## config.mk

```make
export PLATFORM = ihp-sg13g2
export DESIGN_NAME = uart_tx_csr
export DESIGN_NICKNAME = d
export VERILOG_FILES = /design/src/rtl/uart_tx_csr_pkg.sv /design/src/rtl/uart_tx_csr_sync_fifo.sv /design/src/rtl/uart_tx_csr.sv
export SDC_FILE = /design/constraint.sdc
export NUM_CORES = 1
export LEC_CHECK = 0
export BUFFER_PORTS_ARGS = -buffer_cell sg13g2_buf_4
export CELL_PAD_IN_SITES_DETAIL_PLACEMENT = 1
export CELL_PAD_IN_SITES_GLOBAL_PLACEMENT = 2
export CORE_ASPECT_RATIO = 0.9
export CORE_UTILIZATION = 43
export CTS_CLUSTER_DIAMETER = 40
export DETAILED_ROUTE_END_ITERATION = 8
export PLACE_DENSITY_LB_ADDON = 0.1
export RECOVER_POWER = 100
export SETUP_SLACK_MARGIN = 0.02
export SKIP_CTS_REPAIR_TIMING = 1
export SYNTH_ARGS = -nofsm -noshare
export SYNTH_HDL_FRONTEND = slang
export SYNTH_SLANG_ARGS = --single-unit
export TNS_END_PERCENT = 1
```

## constraint.sdc

```tcl
create_clock -name clk_i -period 2 [get_ports clk_i]
set_clock_uncertainty 0.15 [all_clocks]
set_input_delay 0.1 -clock clk_i [delete_from_list [all_inputs] [get_ports clk_i]]
set_output_delay 0.1 -clock clk_i [all_outputs]
set_load 0.1 [all_outputs]
```

## src/rtl/uart_tx_csr_pkg.sv

```systemverilog
// Shared definitions for the UART transmitter: FSM states, mirror layout, control codes.
// No logic of its own; constants and a packing helper only.
// Imported by uart_tx_csr and by anything that decodes mon_data_o.
package uart_tx_csr_pkg;

  typedef enum logic [1:0] {
    ST_IDLE  = 2'd0,
    ST_START = 2'd1,
    ST_DATA  = 2'd2,
    ST_STOP  = 2'd3
  } tx_state_e;

  // Completion strobe position inside the 32-bit mirror word.
  localparam int MON_STB_BIT = 31;

  // Control codes that must pass through the transmitter untouched.
  localparam logic [7:0] CHR_ESC = 8'h1b;
  localparam logic [7:0] CHR_EOT = 8'h04;
  localparam logic [7:0] CHR_LF  = 8'h0a;

  // Build the mirror word: strobe at MON_STB_BIT, byte in [7:0], all else zero.
  function automatic logic [31:0] mon_word(input logic stb, input logic [7:0] b);
    logic [31:0] w;
    w = '0;
    w[MON_STB_BIT] = stb;
    w[7:0] = b;
    return w;
  endfunction

endpackage

```

## src/rtl/uart_tx_csr_sync_fifo.sv

```systemverilog
// Single-clock FIFO with power-of-two depth and a registered occupancy count.
// Latency: a push is visible at the head on the cycle after the pushing edge.
// Backpressure: pushes while full and pops while empty are ignored.
module sync_fifo #(
  parameter int WIDTH = 8,
  parameter int DEPTH = 8
) (
  input  logic             clk_i,
  input  logic             rst_n_i,
  input  logic             push_i,
  input  logic [WIDTH-1:0] push_data_i,
  input  logic             pop_i,
  output logic [WIDTH-1:0] pop_data_o,
  output logic             full_o,
  output logic             empty_o
);

  localparam int AW = $clog2(DEPTH);
  localparam logic [AW:0]   CNT_ONE  = (AW+1)'(1);
  localparam logic [AW:0]   CNT_FULL = (AW+1)'(DEPTH);
  localparam logic [AW-1:0] PTR_ONE  = AW'(1);

  logic [WIDTH-1:0] mem_q [DEPTH];
  logic [AW-1:0]    wr_ptr_q, wr_ptr_d;
  logic [AW-1:0]    rd_ptr_q, rd_ptr_d;
  logic [AW:0]      cnt_q, cnt_d;
  logic             push_ok, pop_ok;

  assign full_o     = (cnt_q == CNT_FULL);
  assign empty_o    = (cnt_q == '0);
  assign push_ok    = push_i & ~full_o;
  assign pop_ok     = pop_i & ~empty_o;
  assign pop_data_o = mem_q[rd_ptr_q];

  // Pointer and occupancy next-state; pointers wrap naturally at DEPTH.
  always_comb begin
    wr_ptr_d = wr_ptr_q;
    rd_ptr_d = rd_ptr_q;
    cnt_d    = cnt_q;
    if (push_ok) wr_ptr_d = wr_ptr_q + PTR_ONE;
    if (pop_ok)  rd_ptr_d = rd_ptr_q + PTR_ONE;
    case ({push_ok, pop_ok})
      2'b10:   cnt_d = cnt_q + CNT_ONE;
      2'b01:   cnt_d = cnt_q - CNT_ONE;
      default: cnt_d = cnt_q;
    endcase
  end

  // Control state register; reset empties the FIFO without touching storage.
  always_ff @(posedge clk_i or negedge rst_n_i) begin
    if (!rst_n_i) begin
      wr_ptr_q <= '0;
      rd_ptr_q <= '0;
      cnt_q    <= '0;
    end else begin
      wr_ptr_q <= wr_ptr_d;
      rd_ptr_q <= rd_ptr_d;
      cnt_q    <= cnt_d;
    end
  end

  // Storage write; no reset needed since the pointers gate every read.
  always_ff @(posedge clk_i) begin
    if (push_ok) mem_q[wr_ptr_q] <= push_data_i;
  end

endmodule

```

## src/rtl/uart_tx_csr.sv

```systemverilog
// CSR-fed UART transmitter: FIFO-buffered bytes sent 8N1, LSB first, CLK_DIV cycles per bit.
// Latency: a write into an empty idle block drives the start bit from the next edge.
// Backpressure: wr_ready_o drops when the FIFO is full; writes then are dropped and set ovf_o.
module uart_tx_csr
  import uart_tx_csr_pkg::*;
#(
  parameter int CLK_DIV    = 16,
  parameter int FIFO_DEPTH = 8
) (
  input  logic        clk_i,
  input  logic        rst_n_i,
  input  logic        wr_en_i,
  input  logic [7:0]  wr_data_i,
  output logic        wr_ready_o,
  output logic        busy_o,
  output logic        ovf_o,
  output logic        txd_o,
  output logic [31:0] mon_data_o
);

  localparam logic [15:0] BIT_RELOAD = 16'(CLK_DIV - 1);

  tx_state_e   state_q, state_d;
  logic [15:0] cnt_q, cnt_d;
  logic [2:0]  bit_q, bit_d;
  logic [7:0]  shift_q, shift_d;
  logic [7:0]  byte_q, byte_d;
  logic [7:0]  mon_byte_q, mon_byte_d;
  logic        txd_q, txd_d;
  logic        stb_q, stb_d;
  logic        ovf_q, ovf_d;

  logic        fifo_full, fifo_empty, fifo_pop, load;
  logic [7:0]  fifo_dout;
  logic        bit_end;

  sync_fifo #(.WIDTH(8), .DEPTH(FIFO_DEPTH)) u_fifo (
    .clk_i       (clk_i),
    .rst_n_i     (rst_n_i),
    .push_i      (wr_en_i),
    .push_data_i (wr_data_i),
    .pop_i       (fifo_pop),
    .pop_data_o  (fifo_dout),
    .full_o      (fifo_full),
    .empty_o     (fifo_empty)
  );

  assign wr_ready_o = ~fifo_full;
  assign busy_o     = ~fifo_empty | (state_q != ST_IDLE);
  assign ovf_o      = ovf_q;
  assign txd_o      = txd_q;
  assign mon_data_o = mon_word(stb_q, mon_byte_q);
  assign bit_end    = (cnt_q == '0);
  // A write refused for lack of space is lost even if a pop frees room this cycle.
  assign ovf_d      = ovf_q | (wr_en_i & fifo_full);

  // Frame sequencing: bit timing, shifting, and back-to-back frame loading.
  always_comb begin
    state_d    = state_q;
    cnt_d      = cnt_q;
    bit_d      = bit_q;
    shift_d    = shift_q;
    byte_d     = byte_q;
    mon_byte_d = mon_byte_q;
    txd_d      = txd_q;
    stb_d      = 1'b0;
    fifo_pop   = 1'b0;
    load       = 1'b0;
    case (state_q)
      ST_IDLE: begin
        txd_d = 1'b1;
        load  = ~fifo_empty;
      end
      ST_START: begin
        if (bit_end) begin
          state_d = ST_DATA;
          cnt_d   = BIT_RELOAD;
          bit_d   = 3'd0;
          txd_d   = shift_q[0];
        end else begin
          cnt_d = cnt_q - 16'd1;
        end
      end
      ST_DATA: begin
        if (bit_end) begin
          cnt_d = BIT_RELOAD;
          if (bit_q == 3'd7) begin
            state_d = ST_STOP;
            txd_d   = 1'b1;
          end else begin
            bit_d   = bit_q + 3'd1;
            shift_d = shift_q >> 1;
            txd_d   = shift_q[1];
          end
        end else begin
          cnt_d = cnt_q - 16'd1;
        end
      end
      ST_STOP: begin
        if (bit_end) begin
          stb_d      = 1'b1;
          mon_byte_d = byte_q;
          state_d    = ST_IDLE;
          cnt_d      = '0;
          load       = ~fifo_empty;
        end else begin
          cnt_d = cnt_q - 16'd1;
        end
      end
      default: state_d = ST_IDLE;
    endcase
    // Starting a frame: pop the head byte and drive the start bit right away.
    if (load) begin
      fifo_pop = 1'b1;
      state_d  = ST_START;
      cnt_d    = BIT_RELOAD;
      byte_d   = fifo_dout;
      shift_d  = fifo_dout;
      txd_d    = 1'b0;
    end
  end

  // State register; reset aborts any frame with the line forced idle.
  always_ff @(posedge clk_i or negedge rst_n_i) begin
    if (!rst_n_i) begin
      state_q    <= ST_IDLE;
      cnt_q      <= '0;
      bit_q      <= '0;
      shift_q    <= '0;
      byte_q     <= '0;
      mon_byte_q <= '0;
      txd_q      <= 1'b1;
      stb_q      <= 1'b0;
      ovf_q      <= 1'b0;
    end else begin
      state_q    <= state_d;
      cnt_q      <= cnt_d;
      bit_q      <= bit_d;
      shift_q    <= shift_d;
      byte_q     <= byte_d;
      mon_byte_q <= mon_byte_d;
      txd_q      <= txd_d;
      stb_q      <= stb_d;
      ovf_q      <= ovf_d;
    end
  end

endmodule

```

Yosys cells after proc, flatten, opt, wreduce, memory -nomap -nowiden
Memories as Yosys holds them, arrays and structs flattened.
Index checks and enable logic that the tools add are counted.
{"block": "op_classes", "bitwise": 7, "mux": 31, "reduce_logical": 17, "eq_ne": 15, "addsub": 6}
{"cell": "$mux W16", "count": 3}
{"cell": "$mux W8", "count": 4}
{"cell": "$pmux W16 S2", "count": 1}
{"cell": "$logic_not A16 Y1", "count": 1}
{"cell": "$sub A16 B1 Y16 const B", "count": 1}
{"cell": "$ne A3 B3 Y1 const B", "count": 4}
{"cell": "$mux W1", "count": 10}
{"cell": "$mux W2", "count": 5}
{"cell": "$reduce_bool A2 Y1", "count": 5}
{"cell": "$add A3 B1 Y3 const B", "count": 3}
{"cell": "$mux W3", "count": 3}
{"cell": "$ne A2 B2 Y1 const B", "count": 4}
{"cell": "$pmux W4 S2", "count": 1}
{"cell": "$reduce_bool A4 Y1", "count": 2}
{"cell": "$eq A2 B2 Y1 const B", "count": 3}
{"cell": "$pmux W2 S3", "count": 1}
{"cell": "$pmux W3 S2", "count": 1}
{"cell": "$reduce_and A3 Y1", "count": 2}
{"cell": "$reduce_and A5 Y1", "count": 1}
{"cell": "$add A4 B1 Y4 const B", "count": 1}
{"cell": "$eq A2 B1 Y1 const B", "count": 2}
{"cell": "$eq A4 B4 Y1 const B", "count": 1}
{"cell": "$logic_not A4 Y1", "count": 1}
{"cell": "$reduce_and A4 Y1", "count": 1}
{"cell": "11 further kinds", "count": 15}
{"block": "totals", "register_bits": 58, "ramBits": 64, "out_inout_bits": 36, "in_bits": 11, "memories": 1, "wordCells": 89}
{"name": "u_fifo.mem_q", "depth": 8, "width": 8, "read_ports": 1, "rd_ports_with_merged_regs": 0, "write_ports": 1, "line_no": "uart_tx_csr_sync_fifo.sv:23", "text": "logic [WIDTH-1:0] mem_q [DEPTH];"}

Longest topological paths before layout
Gate-level depths: netlist of the first run.
{"block": "depth", "depth_word": 8, "depth_mapped": 11, "ltp_nobuf": 7}

Hierarchy
A second synthesis of the first run with hierarchy kept.
{"block": "unflattened", "cells_unflattened": 470, "area_unflattened_um2": 10811.9}
{"module": "sync_fifo", "cells_each": 231, "area_per_inst_um2": 6297.7, "seq_area_each_um2": 3625.2, "instances": 1}
{"module": "uart_tx_csr", "cells_each": 239, "area_per_inst_um2": 4514.2, "seq_area_each_um2": 2351.5, "instances": 1}

Worst setup path after synthesis of the first run
OpenSTA, ideal clock, no wires.
{"block": "synth_path", "kind": "register -> register", "start": "register cnt_q[10]", "end": "register byte_q[4]", "t_required_ns": 1.726, "path_stages_with_launch": 11, "path_slack_ns": 0.508, "period_less_slack_ns": 1.492, "n_path_buf": 5, "setup_ns": 0.124, "arrival_ns": 1.218, "cell_sequence": "dfrbpq_1 buf_8 or4_1 buf_4 nor4_2 a21o_2 buf_8 nand2_2 buf_8 buf_16 a21oi_1"}
{"block": "synth_via", "elab_chain_len": 3}
{"element": "start, declared", "line_no": "uart_tx_csr.sv:24", "text": "logic [15:0] cnt_q, cnt_d;"}
{"element": "start signal, assigned", "line_no": "uart_tx_csr.sv:137", "text": "cnt_q <= cnt_d;"}
{"element": "$logic_not A16 Y1", "line_no": "uart_tx_csr.sv:53", "text": "assign bit_end = (cnt_q == '0);"}
{"element": "$mux W1", "line_no": "uart_tx_csr.sv:100", "text": "if (bit_end) begin"}
{"element": "$pmux W1 S2", "line_no": "uart_tx_csr.sv:69", "text": "case (state_q)"}
{"element": "end signal, assigned", "line_no": "uart_tx_csr.sv:140", "text": "byte_q <= byte_d;"}
{"element": "end, declared", "line_no": "uart_tx_csr.sv:27", "text": "logic [7:0] byte_q, byte_d;"}
No other way between the ends.
A chain may end at the register's enable or synchronous reset.

Worst setup path after layout of the first run
{"block": "layout_path", "start": "register state_q[1]", "end": "output busy_o"}
{"block": "layout_via", "elab_chain_len": 2}
{"element": "start, declared", "line_no": "uart_tx_csr.sv:23", "text": "tx_state_e state_q, state_d;"}
{"element": "start signal, assigned", "line_no": "uart_tx_csr.sv:136", "text": "state_q <= state_d;"}
{"element": "$reduce_bool A2 Y1", "line_no": "uart_tx_csr.sv:49", "text": "assign busy_o = ~fifo_empty | (state_q != ST_IDLE);"}
{"element": "$or A1 B1 Y1", "line_no": "uart_tx_csr.sv:49"}
{"element": "end, declared", "line_no": "uart_tx_csr.sv:15", "text": "output logic busy_o,"}
No other way between the ends.

==> out/metrics.yaml, run 1 <==
status: "complete, but fails checks"
violations: "fanout limit"
h-tree-depth: 5
hpwl_mm: 14.56
nWellTaps: 0
vias_per_cell: 6.012
fp.dieW_um: 203.8
cp.arrival_ns: 1.59
sw_frac_of_total: 0.1908
critPathKind: "register to output pin"
grt_max_degree: 17
syn-cell-area_um2: 11030
clk_pin_slew_ns: 0.02
die_h_um: 187.0
period_share: 0.9195
startpoint_type: "register"
vdd_drop_max_mv: 4.800
drc: 0
vias: 4034
hold_path_class: "register to register"
cpLargestDelayFamily: "buffers and inverters"
first_pass_iters: 4
min_period_ns: 1.839
cp_max_fo: 8
p_comb_frac: 0.135
timing.slew.headroom: 0.6945
crit_slowest_cell: "nand2_1"
gr-total-overflow: 0
die-area_um2: 38110
yosysSeqAreaShare: 0.5418
slew_violations: 0
syn_avg_cell_area_um2: 21.05
final.setup.tns_ns: 0
avgRoutedWirePerCell_um: 29.76
start_util: 0.4442
grt_pass1_wl_mm: 31.24
grt_usage: 0.07363
cp_cell_sequence: "inv_1 > nand2_1 > nor2_2 > inv_1 > buf_1 > buf_4"
clock-root-buffer: "buf_8"
p_leak_nw: 770.5
drtIter0Drc: 113
fillerInstances: 1514
clock.fmax_mhz: 543.8
synth_top_cell_area_share: 0.5418
yosysUniqueCellTypes: 39
numCtsBuffers: 49
worst_pin_slew_ns: 0.7660
crit_path_frequent_cell: "inv_1"
gp_congestion: 0.4877
numClockSinks: 122
antenna_found_initial: 0
nets: 678
drv_fanout: 1
wl_mm: 19.97
postRouteAntennaNets: 0
ys_warn_count: 1
synthCells: 524
p_per_area_nw_per_um2: 688.0
pwr-share-clk: 0.367
yosysTopAreaCell: "dfrbpq_1"
top_level_ports: 47
core_um2: 24840
required_ns: 1.75
power_switching_mw: 1.729
numPortBuffers: 23
intPower_mw: 7.331
rsz0062_at_grt: "false"
synth_seq_cells: 122
n_antenna_cell: 0
crit_path_max_incr_delay_ns: 0.24
grt_pass1_vias: 4456
report.final.setup_viol: 0
fp-row-count: 39
synth_most_common_cell: "dfrbpq_1"
synth.area.top_cells: "dfrbpq_1 (54%), mux2_1 (14%), mux4_1 (5.5%), buf_1 (2.9%), o21ai_1 (2.4%)"
worst_skew_pair.late_latency_ns: 0.38
path_buf_inv: 4
p_seq_frac: 0.498
netlist_top_cells_count: "dfrbpq_1 (122), mux2_1 (83), buf_1 (44)"
drive_gt1_frac: 0.1013
cts_tree: "done"
hold_viol_final: 0
crit_path_end_kind: "output pin"
syn2layout_area_growth_pct: 19.37
clock_path_buffers: 3
finish.utilization: 0.5302
synthFlopType: "dfrbpq_1"
cap_violations: 0
==> worst reg2reg max path, stage by stage (launching register included) <==
cell and delay, ns:
dfrbpq_1 0.22, or4_1 0.28, nor4_2 0.24, a21o_1 0.24
nand2_1 0.23, buf_1 0.17, mux2_1 0.15
==> final timing paths <==
path / from / to / slack, ns / depth (start not counted)
min in group asynchronous: rst_n_i / u_fifo.rd_ptr_q[0] / 0.30 / 2
hold reg to reg: mon_byte_q[0] / mon_byte_q[0] / 0.13 / 2
setup reg to reg: cnt_q[10] / byte_q[7] / 0.20 / 6
hold / removal: mon_byte_q[0] / mon_byte_q[0] / 0.13 / 2
setup / recovery: state_q[1] / busy_o / 0.16 / 6
max in group asynchronous: rst_n_i / cnt_q[7] / 0.87 / 4
==> final cells by class <==
cell class / instances / area, um^2 / share of cell area
clock buffers: 49 / 1504 / 0.1142
clock inverters: 6 / 32.66 / 0.002480
inverters: 32 / 174.2 / 0.01323
multi-input cells: 295 / 4095 / 0.3110
flip-flops and latches: 122 / 5977 / 0.4538
tie cells: 87 / 631.4 / 0.04795
repair buffers: 80 / 754.8 / 0.05732
==> metrics by stage <==
stage	power [mW]	area, um^2	hold slack (ns)	std cells	setup WS (ns)
floorplan	5.468	11650	0.04701	609	0.5079
global placement	5.718	11580	0.1207	606	0.3064
detailed placement	5.756	11580	0.1267	606	0.2397
CTS	9.114	13110	-0.2315	661	0.1050
global route	9.412	13170	0.1273	671	0.02436
finish	9.060	13170	0.1292	671	0.1610
==> power groups by stage <==
stage,Combinational [mW],Clock (mW),Sequential [mW]
after floorplan,1.04,0,4.43
after global placement,1.19,0,4.53
after detailed placement,1.21,0,4.54
after CTS,1.23,3.36,4.52
after global routing,1.34,3.50,4.57
final,1.23,3.32,4.51
==> cells in the final DEF, fill, tap and decap left out, types with 11 or more instances in the layout <==
master | netlist | routed
a21o_1 | 10 | 11
a21oi_1 | 22 | 24
buf_1 | 44 | 57
buf_16 | 1 | 16
buf_4 | 7 | 11
buf_8 | 7 | 33
dfrbpq_1 | 122 | 122
inv_1 | 31 | 38
mux2_1 | 83 | 83
mux4_1 | 16 | 16
nand2_1 | 21 | 22
nor2_1 | 12 | 12
nor3_1 | 19 | 19
o21ai_1 | 29 | 29
tiehi | 1 | 64
tielo | 1 | 23
==> sequential cells by signal (all words and copies together) (netlist names) <==
name and flops:
u_fifo.cnt_q 4, u_fifo.rd_ptr_q 3, byte_q 8, bit_q 3, u_fifo.mem_q 64, cnt_q 16
u_fifo.wr_ptr_q 3, state_q 2, txd_o 1, mon_byte_q 8, ovf_o 1, shift_q 8
stb_q 1
==> kinds of logic after synthesis <==
family | after synthesis | share of synthesized area
buffers and inverters | 105 | 0.08470
other | 2 | 0.001316
flip-flops | 122 | 0.5418
AO/OA/AOI/OAI | 76 | 0.07253
AND/OR/NAND/NOR | 110 | 0.09474
XOR/XNOR | 10 | 0.01316
multiplexers | 99 | 0.1918
==> per-layer routing <==
layer / routed length, um / track usage / vias to the layer above / share of wire
Metal1: - / - / 2136 / -
Metal2: 11030 / 0.1855 / 1870 / 0.55
Metal4: 77 / 0 / 0 / 0.0039
Metal5: 0 / 0 / - / 0
Metal3: 8863 / 0.1174 / 28 / 0.44
Note: power is estimated with default switching activity, not from simulation.
==> run 2, diff against run 1 <==
--- a/config.mk
+++ b/config.mk
@@ -9,12 +9,13 @@
 export CELL_PAD_IN_SITES_DETAIL_PLACEMENT = 1
 export CELL_PAD_IN_SITES_GLOBAL_PLACEMENT = 2
 export CORE_ASPECT_RATIO = 0.9
+export CORE_MARGIN = 20
 export CORE_UTILIZATION = 43
 export CTS_CLUSTER_DIAMETER = 40
 export DETAILED_ROUTE_END_ITERATION = 8
 export PLACE_DENSITY_LB_ADDON = 0.1
 export RECOVER_POWER = 100
-export SETUP_SLACK_MARGIN = 0.02
+export SETUP_SLACK_MARGIN = 0.2
 export SKIP_CTS_REPAIR_TIMING = 1
 export SYNTH_ARGS = -nofsm -noshare
 export SYNTH_HDL_FRONTEND = slang
==> run 2 against run 1 <==
  * The run still ends with fanout limit unresolved
  * First-iteration DRC count fell by 0.88%
  * Critical path depth did not move
  * Final area rose by 0.36%
  * Total power barely moved
  * Non-clock buffer count rose by 3
  * Hold slack got worse by 0.0016 ns
  * Global-route usage fell by 0.49 points
  * Maximum frequency rose by 2.7%
  * Final cell count rose by 0.45%
  * Sequential share of layout area fell by 0.16 points
  * Critical endpoint is now cnt_q[4]
==> out/metrics.yaml, run 2 (synthesis gave the netlist of run 1 again) <==
metal4_length_um: 92
whs_ns: 0.1276
report.final.setup_viol: 0
drive_gt1_frac: 0.1068
drc: 0
final_cell_mix: "dfrbpq_1 (122), mux2_1 (83), tiehi (64), buf_1 (60), inv_1 (37)"
nets: 681
p_seq_frac: 0.501
cp.arrival_ns: 1.89
clock-root-buffer: "buf_8"
use_metal2: 0.1696
worst_pin_slew_ns: 0.7572
r2r_slack_ns: 0.21
vias: 3951
finish.utilization: 0.5321
sw_frac_of_total: 0.1906
wl_mm: 19.98
hold_path_class: "register to register"
grt_busiest_layer: "Metal2"
fin_cells: 674
timing.slew.headroom: 0.6980
drv_fanout: 1
top_level_ports: 47
first_pass_iters: 6
rsz0062_at_grt: "true"
clk_pin_slew_ns: 0.03
grt_usage: 0.06877
vias_per_cell: 5.862
cp_max_fo: 8
period_share: 0.8957
worst_skew_pair.late_latency_ns: 0.37
gr-total-overflow: 0
final.setup.tns_ns: 0
numCtsBuffers: 49
cts_tree: "done"
slew_violations: 0
fp-row-count: 39
pwr-share-clk: 0.365
p_leak_nw: 767.9
violations: "fanout limit"
fp.dieW_um: 208.8
fin_total_pwr_mw: 9.052
syn2layout_area_growth_pct: 19.80
postRouteAntennaNets: 0
power_switching_mw: 1.725
critPathKind: "register to register"
start_util: 0.4442
wirelength_metal2_mm: 11.00
n_antenna_cell: 0
cap_violations: 0
largest_register_ff_count: 64
required_ns: 2.10
mostFrequentLayoutCell: "dfrbpq_1"
drtIter0Drc: 112
hpwl_mm: 14.70
grt_pass1_wl_mm: 31.35
min_period_ns: 1.791
h-tree-depth: 5
gp_congestion: 0.5335
die-area_um2: 40090
numPortBuffers: 23
top_register: "u_fifo.mem_q"
status: "complete, but fails checks"
p_per_area_nw_per_um2: 684.9
clock.fmax_mhz: 558.2
place_inst: 609
numClockSinks: 122
nWellTaps: 0
core_um2: 24840
fillerInstances: 1515
intPower_mw: 7.326
vdd_drop_max_mv: 7.068
avgRoutedWirePerCell_um: 29.64
hold_viol_final: 0
route.metal3.wl_mm: 8.876
antenna_found_initial: 0
grt_max_degree: 17
die_h_um: 192.0
clock_path_buffers: 3
grt_pass1_vias: 4455
grtUsagemetal4: 0.0009045
startpoint_type: "register"
top_regs: "u_fifo.mem_q x64, cnt_q x16"
global_route.usage.metal3: 0.1119
crit_path_end_kind: "register"
p_comb_frac: 0.134
==> run 2: area by class of cell <==
class	instances	area [um^2]	share of cell area
Multi-Input combinational cell	295	4110	0.3110
Timing Repair Buffer	83	785.6	0.05945
Clock buffer	49	1504	0.1138
Tie cell	87	631.4	0.04778
Sequential cell	122	5977	0.4522
Clock inverter	6	32.66	0.002471
Inverter	32	176.0	0.01332
==> run 2: per-stage QoR <==
step	cell area, um^2	worst slack, ns
3_3_place_gp	11620	0.2312
6_report	13220	0.2085
4_1_cts	13150	0.07149
5_1_grt	13220	0.1307
3_5_place_dp	11620	0.2316
2_1_floorplan	11650	0.5079
==> run 2: worst paths after layout <==
| kind | from | end | cells after the start |
|---|---|---|---|
| max in group asynchronous | rst_n_i | cnt_q[11] | 4 |
| min | cnt_q[15] | cnt_q[15] | 1 |
| min reg2reg | cnt_q[15] | cnt_q[15] | 1 |
| max | cnt_q[0] | cnt_q[4] | 6 |
| min in group asynchronous | rst_n_i | shift_q[7] | 2 |
| max reg2reg | cnt_q[0] | cnt_q[4] | 6 |
==> run 2: power by group through the flow <==
stage | logic [mW] | clock network (mW) | registers (mW)
2_1_floorplan | 1.04 | 0 | 4.43
3_3_place_gp | 1.17 | 0 | 4.54
3_5_place_dp | 1.20 | 0 | 4.56
4_1_cts | 1.22 | 3.34 | 4.54
5_1_grt | 1.33 | 3.46 | 4.59
6_report | 1.22 | 3.30 | 4.53
==> run 2: critical path: stages (launching register included) <==
cell and delay, ns:
dfrbpq_1 0.23, or3_1 0.27, or4_1 0.30, o21ai_1 0.25
buf_1 0.23, o21ai_1 0.11, a21o_1 0.13
==> run 2: layer usage <==
metal   up-vias  share of wire
Metal1     2141              -
Metal2     1790           0.55
Metal3       18           0.44
Metal4        2         0.0046
Metal5        -        0.00030
==> run 3, diff against run 2 <==
--- a/config.mk
+++ b/config.mk
@@ -10,13 +10,14 @@
 export CELL_PAD_IN_SITES_GLOBAL_PLACEMENT = 2
 export CORE_ASPECT_RATIO = 0.9
 export CORE_MARGIN = 20
-export CORE_UTILIZATION = 43
+export CORE_UTILIZATION = 35
 export CTS_CLUSTER_DIAMETER = 40
 export DETAILED_ROUTE_END_ITERATION = 8
 export PLACE_DENSITY_LB_ADDON = 0.1
 export RECOVER_POWER = 100
 export SETUP_SLACK_MARGIN = 0.2
 export SKIP_CTS_REPAIR_TIMING = 1
+export SLEW_MARGIN = 20
 export SYNTH_ARGS = -nofsm -noshare
 export SYNTH_HDL_FRONTEND = slang
 export SYNTH_SLANG_ARGS = --single-unit
==> run 3 against run 2 <==
  * The flow still finishes with violations (fanout limit)
  * Non-clock buffer count down 2
  * Clock power is essentially flat
  * Critical endpoint is now cnt_q[5]
  * Highest routed layer is now Metal4
  * Final area down 0.21%
==> out/metrics.yaml, run 3 (synthesis gave the netlist of run 1 again) <==
status: "complete, but fails checks"
violations: "fanout limit"
r2r-start: "cnt_q[0]"
antenna_found_initial: 0
cp_cell_sequence: "or3_1 > or4_1 > o21ai_1 > buf_1 > buf_1 > o21ai_1 > a21o_1"
vias_per_cell: 5.973
slew_violations: 0
n_antenna_cell: 0
cts_tree: "done"
vias: 4014
clock-root-buffer: "buf_8"
crit_path_end_kind: "register"
drc: 0
required_ns: 2.10
gp_congestion: 0.5115
numPortBuffers: 23
top_regs: "u_fifo.mem_q x64, cnt_q x16"
crit_path_max_incr_delay_ns: 0.31
nWellTaps: 0
report.final.setup_viol: 0
grt_usage: 0.05888
nets: 679
mostFrequentLayoutCell: "dfrbpq_1"
critPathKind: "register to register"
period_share: 0.9068
numClockSinks: 122
cp_max_fo: 7
hold_path_class: "register to register"
h-tree-depth: 5
grt_pass1_wl_mm: 31.58
startpoint_type: "register"
numCtsBuffers: 49
cp.arrival_ns: 1.91
wirelength_metal2_mm: 10.60
top_register: "u_fifo.mem_q"
placed_area_um2: 11560
min_period_ns: 1.814
clock_path_buffers: 3
postRouteAntennaNets: 0
clock.fmax_mhz: 551.4
grt_pass1_vias: 4488
vdd_drop_max_mv: 8.339
worst_skew_pair.late_latency_ns: 0.37
reg2reg_to: "cnt_q[5]"
syn2layout_area_growth_pct: 19.56
fp-row-count: 43
drv_fanout: 1
timing.slew.headroom: 0.7415
start_util: 0.3635
crit_slowest_cell: "or4_1"
route.metal3.wl_mm: 9.593
metal4_length_um: 117
reg2regPathDepth: 7
gr-total-overflow: 0
clk_pin_slew_ns: 0.02
drive_gt1_frac: 0.1101
worst_pin_slew_ns: 0.6481
die_h_um: 208.4
hpwl_mm: 14.87
hold_viol_final: 0
grt_max_degree: 17
p_per_area_nw_per_um2: 686.3
cap_violations: 0
die-area_um2: 47340
final.setup.tns_ns: 0
rsz0062_at_grt: "true"
startpoint: "cnt_q[0]"
fp.dieW_um: 227.1
final_area_um2: 13190
avgRoutedWirePerCell_um: 30.22
final_cell_mix: "dfrbpq_1 (122), mux2_1 (83), tiehi (64), buf_1 (57), inv_1 (37)"
wl_mm: 20.31
largest_register_ff_count: 64
top_level_ports: 47
first_pass_iters: 4
drtIter0Drc: 140
core_um2: 30350
p_leak_nw: 1117
r2r_slack_ns: 0.19
endpoint: "cnt_q[5]"
## run 3: changes by cell type in the layout (fill, tap and decap cells not counted)
cell     delta
a21oi_1     -1
buf_8       -1
buf_4       -1
buf_2       +3
a21oi_2     +1
buf_1       -3
## run 3: metrics by stage
stage	worst slack [ns]	hold WS (ns)	util	cells	total power, mW
after floorplan	0.5079	0.04701	-	609	5.468
after global placement	0.2102	0.1184	0.3809	603	5.706
after detailed placement	0.1864	0.1225	0.3809	603	5.747
after CTS	0.09415	-0.2135	0.4315	658	9.103
after global routing	0.07612	0.1386	0.4346	672	9.413
final	0.1863	0.1269	0.4346	672	9.052
## run 3: worst max-delay path, delay by kind of cell, from the launching register on
kind	cells	cell delay (ns)
DFF	1	0.23
and+or+nand+nor	2	0.59
AOI/OAI and AO/OA	3	0.39
buffers and inverters	2	0.33
## run 3: worst min-delay path by stage
| stage | endpoint | slack (ns) | depth (start not counted) | start |
|---|---|---|---|---|
| 2_1_floorplan | bit_q[0] | 0.05 | 0 | rst_n_i |
| 3_3_place_gp | cnt_q[15] | 0.12 | 1 | cnt_q[15] |
| 3_5_place_dp | cnt_q[15] | 0.12 | 1 | cnt_q[15] |
| 4_1_cts | u_fifo.mem_q[2][1] | -0.21 | 2 | wr_data_i[1] |
| 5_1_grt | cnt_q[15] | 0.14 | 1 | cnt_q[15] |
| 6_report | cnt_q[15] | 0.13 | 1 | cnt_q[15] |
## run 3: report_power, final
part / switching, mW / total [mW] / internal [mW]
combinational: 0.511 / 1.20 / 0.685
sequential: 0.276 / 4.54 / 4.26
clock: 0.943 / 3.32 / 2.37
total: 1.73 / 9.05 / 7.32
## run 3: layout make-up
type,instances,area [um^2]
clock buffer,49,1504
clock inverter,6,32.66
fill,1928,17160
inverter,32,176.0
multi-input combinational,295,4115
sequential,122,5977
tie,87,631.4
timing repair buffer,81,753.0
## run 3: routing by layer
| metal | share of wire | track usage | up-vias |
|---|---|---|---|
| Metal3 | 0.47 | 0.1012 | 18 |
| Metal4 | 0.0058 | 0 | 0 |
| Metal1 | - | - | 2137 |
| Metal5 | 0 | 0 | - |
| Metal2 | 0.52 | 0.1386 | 1859 |
